**src/rtl/button_gesture_ctrl_pkg.sv**
```systemverilog
`default_nettype none
// +--------------------------------------------------------------------------+
// | button_gesture_ctrl_pkg : shared state encoding and event codes          |
// | Rev 1.0                                                                  |
// +--------------------------------------------------------------------------+
package button_gesture_ctrl_pkg;

  typedef enum logic [2:0] {
    ST_IDLE    = 3'd0,
    ST_PRESS1  = 3'd1,
    ST_HELD    = 3'd2,
    ST_WAIT2   = 3'd3,
    ST_PRESS2  = 3'd4,
    ST_WAITREL = 3'd5
  } state_e;

  localparam logic [2:0] EV_NONE   = 3'd0;
  localparam logic [2:0] EV_SHORT  = 3'd1;
  localparam logic [2:0] EV_DOUBLE = 3'd2;
  localparam logic [2:0] EV_LONG   = 3'd3;
  localparam logic [2:0] EV_REPEAT = 3'd4;

endpackage
`default_nettype wire

```
**src/rtl/button_event_reg.sv**
```systemverilog
`default_nettype none
// +--------------------------------------------------------------------------+
// | button_event_reg : single-entry valid/ready event holder, sticky overrun |
// | Rev 1.0                                                                  |
// +--------------------------------------------------------------------------+
module button_event_reg
  import button_gesture_ctrl_pkg::*;
(
  input  logic       clk,
  input  logic       rst_n,
  input  logic       push_i,
  input  logic [2:0] code_i,
  input  logic       ready_i,
  input  logic       clr_i,
  output logic       valid_o,
  output logic [2:0] code_o,
  output logic       overrun_o
);

  logic       valid_q, valid_d;
  logic [2:0] code_q, code_d;
  logic       ovr_q, ovr_d;
  logic       w_accept;
  logic       w_drop;

  // A held event being consumed frees the slot in the same cycle.
  assign w_accept = push_i && (!valid_q || ready_i);
  assign w_drop   = push_i && valid_q && !ready_i;

  always_comb begin
    valid_d = valid_q;
    code_d  = code_q;
    ovr_d   = ovr_q;
    if (valid_q && ready_i) begin
      valid_d = 1'b0;
      code_d  = EV_NONE;
    end
    if (w_accept) begin
      valid_d = 1'b1;
      code_d  = code_i;
    end
    if (w_drop) begin
      ovr_d = 1'b1;
    end else if (clr_i) begin
      ovr_d = 1'b0;
    end
  end

  always_ff @(posedge clk or negedge rst_n) begin
    if (!rst_n) begin
      valid_q <= 1'b0;
      code_q  <= EV_NONE;
      ovr_q   <= 1'b0;
    end else begin
      valid_q <= valid_d;
      code_q  <= code_d;
      ovr_q   <= ovr_d;
    end
  end

  assign valid_o   = valid_q;
  assign code_o    = code_q;
  assign overrun_o = ovr_q;

endmodule
`default_nettype wire

```
**src/rtl/button_gesture_ctrl.sv**
```systemverilog
`default_nettype none
// +--------------------------------------------------------------------------+
// | button_gesture_ctrl : turns debounced edges into click/double/long/repeat|
// | Rev 1.0                                                                  |
// +--------------------------------------------------------------------------+
module button_gesture_ctrl
  import button_gesture_ctrl_pkg::*;
#(
  parameter int LONG_TICKS   = 1000,
  parameter int DOUBLE_TICKS = 300,
  parameter int REPEAT_TICKS = 200,
  parameter int CNT_W        = 12
) (
  input  logic       clk,
  input  logic       rst_n,
  input  logic       en,
  input  logic       tick,
  input  logic       btn_rise,
  input  logic       btn_fall,
  output logic       ev_valid,
  output logic [2:0] ev_code,
  input  logic       ev_ready,
  output logic       overrun,
  input  logic       ovr_clr,
  output logic       busy
);

  localparam logic [CNT_W-1:0] C_LONG_LAST   = CNT_W'(LONG_TICKS - 1);
  localparam logic [CNT_W-1:0] C_DOUBLE_LAST = CNT_W'(DOUBLE_TICKS - 1);
  localparam logic [CNT_W-1:0] C_REPEAT_LAST = CNT_W'(REPEAT_TICKS - 1);

  state_e           state_q, state_d;
  logic [CNT_W-1:0] cnt_q, cnt_d;
  logic             w_rise, w_fall, w_step;
  logic             w_long_hit, w_dbl_hit, w_rep_hit;
  logic             w_push;
  logic [2:0]       w_push_code;

  // Simultaneous rise+fall cancels out, yet still blocks the tick from counting.
  assign w_rise = btn_rise & ~btn_fall;
  assign w_fall = btn_fall & ~btn_rise;
  assign w_step = tick & ~btn_rise & ~btn_fall;

  assign w_long_hit = w_step && (cnt_q == C_LONG_LAST);
  assign w_dbl_hit  = w_step && (cnt_q == C_DOUBLE_LAST);
  assign w_rep_hit  = w_step && (cnt_q == C_REPEAT_LAST);

  always_comb begin
    state_d     = state_q;
    cnt_d       = w_step ? cnt_q + 1'b1 : cnt_q;
    w_push      = 1'b0;
    w_push_code = EV_NONE;
    case (state_q)
      ST_IDLE: begin
        cnt_d = '0;
        if (w_rise) state_d = ST_PRESS1;
      end
      ST_PRESS1: begin
        if (w_fall) begin
          state_d = ST_WAIT2;
        end else if (w_long_hit) begin
          w_push      = 1'b1;
          w_push_code = EV_LONG;
          state_d     = ST_HELD;
        end
      end
      ST_HELD: begin
        if (w_fall) begin
          state_d = ST_IDLE;
        end else if (w_rep_hit) begin
          w_push      = 1'b1;
          w_push_code = EV_REPEAT;
          cnt_d       = '0;
        end
      end
      ST_WAIT2: begin
        if (w_rise) begin
          state_d = ST_PRESS2;
        end else if (w_dbl_hit) begin
          w_push      = 1'b1;
          w_push_code = EV_SHORT;
          state_d     = ST_IDLE;
        end
      end
      ST_PRESS2: begin
        if (w_fall) begin
          w_push      = 1'b1;
          w_push_code = EV_DOUBLE;
          state_d     = ST_IDLE;
        end else if (w_long_hit) begin
          w_push      = 1'b1;
          w_push_code = EV_DOUBLE;
          state_d     = ST_WAITREL;
        end
      end
      ST_WAITREL: begin
        cnt_d = '0;
        if (w_fall) state_d = ST_IDLE;
      end
      default: begin
        state_d = ST_IDLE;
        cnt_d   = '0;
      end
    endcase

    if (state_d != state_q) cnt_d = '0;

    if (!en) begin
      state_d     = ST_IDLE;
      cnt_d       = '0;
      w_push      = 1'b0;
      w_push_code = EV_NONE;
    end
  end

  always_ff @(posedge clk or negedge rst_n) begin
    if (!rst_n) begin
      state_q <= ST_IDLE;
      cnt_q   <= '0;
    end else begin
      state_q <= state_d;
      cnt_q   <= cnt_d;
    end
  end

  assign busy = (state_q != ST_IDLE);

  button_event_reg u_event_reg (
    .clk       (clk),
    .rst_n     (rst_n),
    .push_i    (w_push),
    .code_i    (w_push_code),
    .ready_i   (ev_ready),
    .clr_i     (ovr_clr),
    .valid_o   (ev_valid),
    .code_o    (ev_code),
    .overrun_o (overrun)
  );

endmodule
`default_nettype wire

```
**config.mk**
```make
export PLATFORM = asap7
export DESIGN_NAME = button_gesture_ctrl
export DESIGN_NICKNAME = d
export VERILOG_FILES = /design/src/rtl/button_gesture_ctrl_pkg.sv /design/src/rtl/button_event_reg.sv /design/src/rtl/button_gesture_ctrl.sv
export SDC_FILE = /design/constraint.sdc
export NUM_CORES = 1
export LEC_CHECK = 0
export BUFFER_PORTS_ARGS = -buffer_cell BUFx2_ASAP7_75t_R
export CORE_MARGIN = 1
export CORE_UTILIZATION = 60
export CORNER = TC
export CTS_BUF_LIST = BUFx4_ASAP7_75t_R
export CTS_CLUSTER_DIAMETER = 10
export DETAILED_ROUTE_END_ITERATION = 8
export PLACE_DENSITY = 0.82
export SYNTH_ARGS = -nofsm -noshare
export SYNTH_HDL_FRONTEND = slang
export SYNTH_SLANG_ARGS = --single-unit
```
**constraint.sdc**
```tcl
# times in ps, capacitances in fF
create_clock -name clk -period 820 [get_ports clk]
set_clock_uncertainty 20 [all_clocks]
set_input_delay 82 -clock clk [delete_from_list [all_inputs] [get_ports clk]]
set_output_delay 82 -clock clk [all_outputs]
set_load 2 [all_outputs]
```
==> results of run 1 <==
## final cells by class
class	count	area [µm²]
clock buffer	3	0.3062
inverter	17	0.7436
fill	171	9.623
tie	20	0.8748
sequential	20	7.582
timing repair buffer	13	0.9477
clock inverter	1	0.07290
tap	42	1.225
multi-input combinational	111	11.39
## path summary, 6_finish.rpt
path	cells past startpoint	to	startpoint	slack [ps]
worst max-delay path	6	cnt_q[1]	cnt_q[6]	444
worst min register to register	1	u_event_reg.overrun_o	u_event_reg.overrun_o	36
worst min-delay path	2	u_event_reg.overrun_o	ovr_clr	15
max in group asynchronous	1	cnt_q[6]	rst_n	741
worst max register to register	6	cnt_q[1]	cnt_q[6]	444
min in group asynchronous	1	state_q[0]	rst_n	18
## logic make-up after synthesis
group	after synthesis	share of synthesized area (%)
compound gates	28	15.68
xor+xnor	7	5.540
buf+inv	22	6.187
flops	20	37.41
other cells	1	0.2158
simple gates	76	34.96
## synth_stat cells, drive strengths merged
cell type	number	area, µm²
OR4	7	0.7144
AO21	8	0.6998
OA33	1	0.1458
OR2	6	0.5249
INV	17	0.7436
DFFASRHQN	20	7.582
OA21	3	0.3062
OR5	3	0.3499
AND4	2	0.2041
OAI21	7	0.8165
OA211	2	0.2333
AO32	1	0.1166
OR3	10	0.8748
AND3	12	1.064
AND2	14	1.225
NOR2	11	0.9623
NAND2	7	0.6124
NAND3	2	0.3208
TIEHI	1	0.04374
BUF	5	0.5103
AOI21	3	0.3499
XOR2	5	0.8019
OAI22	2	0.2916
OA31	1	0.2187
AND5	2	0.2333
XNOR2	2	0.3208
## flip-flops by register name (all words and copies together) (netlist names)
signal / cells
u_event_reg.valid_o: 1
state_q: 3
u_event_reg.code_o: 3
u_event_reg.overrun_o: 1
cnt_q: 12
## critical path, stage by stage, from the launching register on
cell,delay [ps]
DFFASRHQNx1,86
OR4x1,57
OR4x1,56
OA21x2,37
OA211x2,32
AND5x1,45
AND2x2,36
## per-layer routing
layer / global-route usage, % / part of all wire (%) / wire length [µm] / vias to the layer above
M6: 0 / 0 / 0 / 0
M7: 0 / 0 / 0 / -
M2: 14.82 / 32 / 105 / 760
M3: 15.10 / 52 / 171 / 111
M5: 1.657 / 2.5 / 8 / 0
M4: 1.736 / 13 / 41 / 10
M1: - / - / - / 575
## power by group through the flow
stage,Combinational (mW),Clock [mW],Sequential [mW]
floorplan,0.00683,0,0.0190
global placement,0.00890,0,0.0194
detailed placement,0.00899,0,0.0195
CTS,0.00903,0.0168,0.0189
global route,0.00949,0.0173,0.0190
finish,0.00901,0.0165,0.0189
==> key figures, run 1 <==
Detailed routing
  • Post-DR vias/cell: 6.414
  • First-iteration detailed-routing DRC count: 13
  • Final wirelength: 326 µm
  • Detail Route Antenna Nets: 0
  • Pre-Repair DR Iteration Count: 2
  • DRC: 0
  • Vias post-DR: 1456
  • Wire per inst: 1.436 µm

STA
  • Slew headroom: 72.23%
  • Hold WS: 15.00 ps
  • Final hold violations: 0
  • Max-slew violations: 0
  • Final period utilization: 45.87%
  • Worst-margin pin slew: 88.88 ps
  • Final worst setup slack: 443.9 ps
  • Setup tns final: 0 ps
  • Unrepaired setup endpoints after global routing: false
  • Maximum clock frequency: 2.659 GHz
  • Final setup violation count: 0
  • Final Critical Period: 376.1 ps

Logic synthesis
  • Syn_area_per_cell: 0.1316 µm²
  • Sequential element share of the synthesized area: 37.41%
  • Synth cell types: 28
  • Yosys reg bits: 20
  • Synth warn: 1
  • Post-Synthesis Cells: 154
  • Mapped Area: 20.27 µm²

Clocking
  • CTS sink cnt: 20
  • # hold bufs at CTS: 0
  • Setup repair bufs after CTS: 0
  • CTS root buffer: BUFx4
  • CTS tree: built
  • Max clock buf depth: 2
  • Num CTS Buffers: 3
  • PostCTS Resize Cnt: 0
  • Htree depth: 1
  • Worst skew pair latency: 52 ps
  • Clock-pin slew on the worst setup and hold paths: 23 ps

Setup path
  • Crit start category: flip-flop
  • Worst path required time: 849 ps
  • Arrival time at the worst endpoint: 405 ps
  • CP Capture Type: flip-flop
  • CP Max Fanout: 12
  • Crit path kind: flip-flop to flip-flop

Placed design
  • Port Buffers: 13
  • RD Place Congestion: 0.4854
  • Final HPWL DP: 255.5 µm
  • Dpl cells: 223
  • Placed cell area: 22.76 µm²
  • Dpl ws: 436.0 ps

Die
  • Core ar.: 32.76 µm²
  • Standard-cell rows: 21
  • Die Ht: 7.811 µm
  • IO Pins: 14
  • Die Footprint: 61.01 µm²
  • Starting Density: 61.86%
  • Die width: 7.811 µm

Power and ir drop
  • Sequential share of power: 42.6%
  • Power Total: 0.04439 mW
  • Psw: 0.01556 mW
  • Clk pwr share: 37.2%
  • Pwr/cell area: 1919 nW/µm²
  • Sw Ratio: 35.05%
  • Pint: 0.02882 mW
  • Max VDD drop: 1.861 mV
  • LEAKAGE: 16.86 nW
  • Combinational power share: 20.3%

Layout
  • Layout Cells excl Fill: 227
  • Share of post-route cells with drive strength above 1: 28.11%
  • Most frequent cells in the layout: DFFASRHQNx1, TIEHIx1, INVx1
  • Final core occ: 70.63%
  • Final Cell Area: 23.14 µm²
  • Area growth, synth to finish: 14.17%
  • Final #Nets: 194
  • N_diodes: 0

GRT
  • Total GRT Usage: 6.848%
  • Grt ovf: 0
  • Number of global-route vias before repair: 1323
  • Largest net degree at the start of global routing: 21
  • First-pass GRT wire length: 544 µm

Min path
  • Worst Hold Class: input port to flip-flop

Job
  • # Max-Cap Violations: 0

Status
  • Outcome: finished clean
(Power assumes the default switching activity.)
==> inputs of run 2 (changes only) <==
Clock period 820 ps to 376 ps, I/O delays scaled along.
==> key figures, run 2 (synthesized netlist as in run 1, its figures left out) <==
Placed design
  • Final HPWL DP: 289.1 µm (was 255.5 µm)
  • Placed cell area: 23.55 µm² (was 22.76 µm²)
  • RD Place Congestion: 0.5078 (was 0.4854)
  • Dpl ws: 24.70 ps (was 436.0 ps)
  • Port Buffers: 13 (unchanged)

Die
  • Standard-cell rows: 21 (unchanged)
  • Die width: 7.811 µm (unchanged)
  • Die Ht: 7.811 µm (unchanged)
  • IO Pins: 14 (unchanged)
  • Core ar.: 32.76 µm² (unchanged)
  • Starting Density: 61.86% (unchanged)
  • Die Footprint: 61.01 µm² (unchanged)

Min path
  • Worst Hold Class: input port to async pin (was input port to flip-flop)

Detailed routing
  • First-iteration detailed-routing DRC count: 35 (was 13)
  • WL M3: 204 µm (was 171 µm)
  • Final wirelength: 366 µm (was 326 µm)
  • Detail Route Antenna Nets: 0 (unchanged)
  • DRT M2 WL: 115 µm (was 105 µm)
  • DRC: 0 (unchanged)
  • Vias post-DR: 1551 (was 1456)
  • M4 routed wirelength: 34 µm (was 41 µm)
  • Wire per inst: 1.506 µm (was 1.436 µm)
  • Post-DR vias/cell: 6.383 (was 6.414)
  • Pre-Repair DR Iteration Count: 4 (was 2)

Power and ir drop
  • LEAKAGE: 19.25 nW (was 16.86 nW)
  • Pwr/cell area: 4033 nW/µm² (was 1919 nW/µm²)
  • Max VDD drop: 3.572 mV (was 1.861 mV)

Layout
  • Final core occ: 74.59% (was 70.63%)
  • Area growth, synth to finish: 20.58% (was 14.17%)
  • N_diodes: 0 (unchanged)
  • Share of post-route cells with drive strength above 1: 33.83% (was 28.11%)
  • Most frequent cells in the layout: DFFASRHQNx1, TIEHIx1, BUFx2 (was DFFASRHQNx1, TIEHIx1, INVx1)
  • Final Cell Area: 24.44 µm² (was 23.14 µm²)
  • Top reg by flops: cnt_q (unchanged)
  • Final #Nets: 210 (was 194)
  • Largest register FFs: 12 (unchanged)

GRT
  • First-pass GRT wire length: 611 µm (was 544 µm)
  • Total GRT Usage: 7.847% (was 6.848%)
  • Grt ovf: 0 (unchanged)
  • Largest net degree at the start of global routing: 21 (unchanged)
  • Number of global-route vias before repair: 1483 (was 1323)

Clocking
  • Num CTS Buffers: 3 (unchanged)
  • CTS tree: built (unchanged)
  • CTS root buffer: BUFx4 (unchanged)
  • # hold bufs at CTS: 7 (was 0)
  • Setup repair bufs after CTS: 0 (unchanged)
  • CTS sink cnt: 20 (unchanged)
  • Worst skew pair latency: 53 ps (was 52 ps)
  • PostCTS Resize Cnt: 0 (unchanged)
  • Max clock buf depth: 2 (unchanged)
  • Clock-pin slew on the worst setup and hold paths: 24 ps (was 23 ps)
  • Htree depth: 1 (unchanged)

STA
  • Final Critical Period: 361.4 ps (was 376.1 ps)
  • Final hold violations: 0 (unchanged)
  • Setup tns final: 0 ps (unchanged)
  • Max-slew violations: 0 (unchanged)
  • Worst-margin pin slew: 88.57 ps (was 88.88 ps)
  • Final worst setup slack: 14.56 ps (was 443.9 ps)
  • Final period utilization: 96.13% (was 45.87%)
  • Hold WS: 0.3236 ps (was 15.00 ps)
  • Slew headroom: 72.32% (was 72.23%)
  • Maximum clock frequency: 2.767 GHz (was 2.659 GHz)
  • Final setup violation count: 0 (unchanged)
  • Unrepaired setup endpoints after global routing: false (unchanged)

Setup path
  • Worst path required time: 395 ps (was 849 ps)
  • CP max stage delay: 78 ps (was 86 ps)
  • Crit start category: flip-flop (unchanged)
  • Critical path's slowest cell: DFFASRHQNx1 (unchanged)
  • Worst-path cell chain: OR4x1, OR4x1, OA33x2, OA211x2, OR2x2, OAI22x1, BUFx2 (was OR4x1, OR4x1, OA21x2, OA211x2, AND5x1, AND2x2)
  • CP top delay family: simple AND/OR/NAND/NOR gates (unchanged)
  • Crit path kind: flip-flop to flip-flop (unchanged)
  • Arrival time at the worst endpoint: 380 ps (was 405 ps)
  • CP Capture Type: flip-flop (unchanged)
  • CP Max Fanout: 5 (was 12)
  • Critical Path Most Common Cell: OR4x1 (unchanged)
  • Number of buffers and inverters on the critical path: 1 (was 0)

Job
  • # Max-Cap Violations: 0 (unchanged)

Status
  • Outcome: finished clean (unchanged)
==> run 2: changes by cell type in the layout (fill, tap and decap cells not counted) <==
cell / previous run / this run
BUFx2: 13 / 20
BUFx3: 0 / 9
==> run 2: stage by stage <==
step / power (mW) / cells
3_5_place_dp: 0.06237 / 232
6_report: 0.09854 / 243
5_1_grt: 0.1016 / 243
3_3_place_gp: 0.06214 / 232
4_1_cts: 0.09917 / 243
2_1_floorplan: 0.05634 / 173
==> run 2: layer usage <==
metal / vias up / share of wire [%] / track usage [%]
M2: 825 / 31 / 14.59
M3: 104 / 56 / 19.06
M1: 607 / - / -
M7: - / 0 / 0
M4: 15 / 9.3 / 1.736
M6: 0 / 0 / 0
M5: 0 / 3.3 / 2.450
==> run 2: layout make-up <==
cell class              count  area, µm²
tie cells                  20     0.8748
repair buffers             29      2.245
fillers                   169      8.325
clock inverters             1    0.07290
well taps                  42      1.225
inverters                  17     0.7436
flip-flops and latches     20      7.582
clock buffers               3     0.3062
multi-input cells         111      11.39
==> run 2: worst paths after layout <==
| path | endpoint | from | cells past startpoint | slack [ps] |
|---|---|---|---|---|
| setup / recovery | u_event_reg.overrun_o | cnt_q[8] | 7 | 15 |
| hold / removal | state_q[2] | rst_n | 3 | 0.3 |
| setup reg to reg | u_event_reg.overrun_o | cnt_q[8] | 7 | 15 |
| hold reg to reg | u_event_reg.overrun_o | u_event_reg.overrun_o | 2 | 53 |
| max in group asynchronous | cnt_q[2] | rst_n | 3 | 309 |
| min in group clk | cnt_q[0] | tick | 3 | 4 |
==> run 2: power by group <==
| group | leakage (nW) | internal [mW] | switching, mW |
|---|---|---|---|
| clock network | 0.435 | 0.0156 | 0.0207 |
| registers | 2.92 | 0.0392 | 0.00194 |
| logic | 15.9 | 0.00908 | 0.0120 |
| total | 19.3 | 0.0639 | 0.0347 |
==> run 2: worst min-delay path, delay by kind of cell <==
family                 cells  cell delay, ps
buffers and inverters      3              72
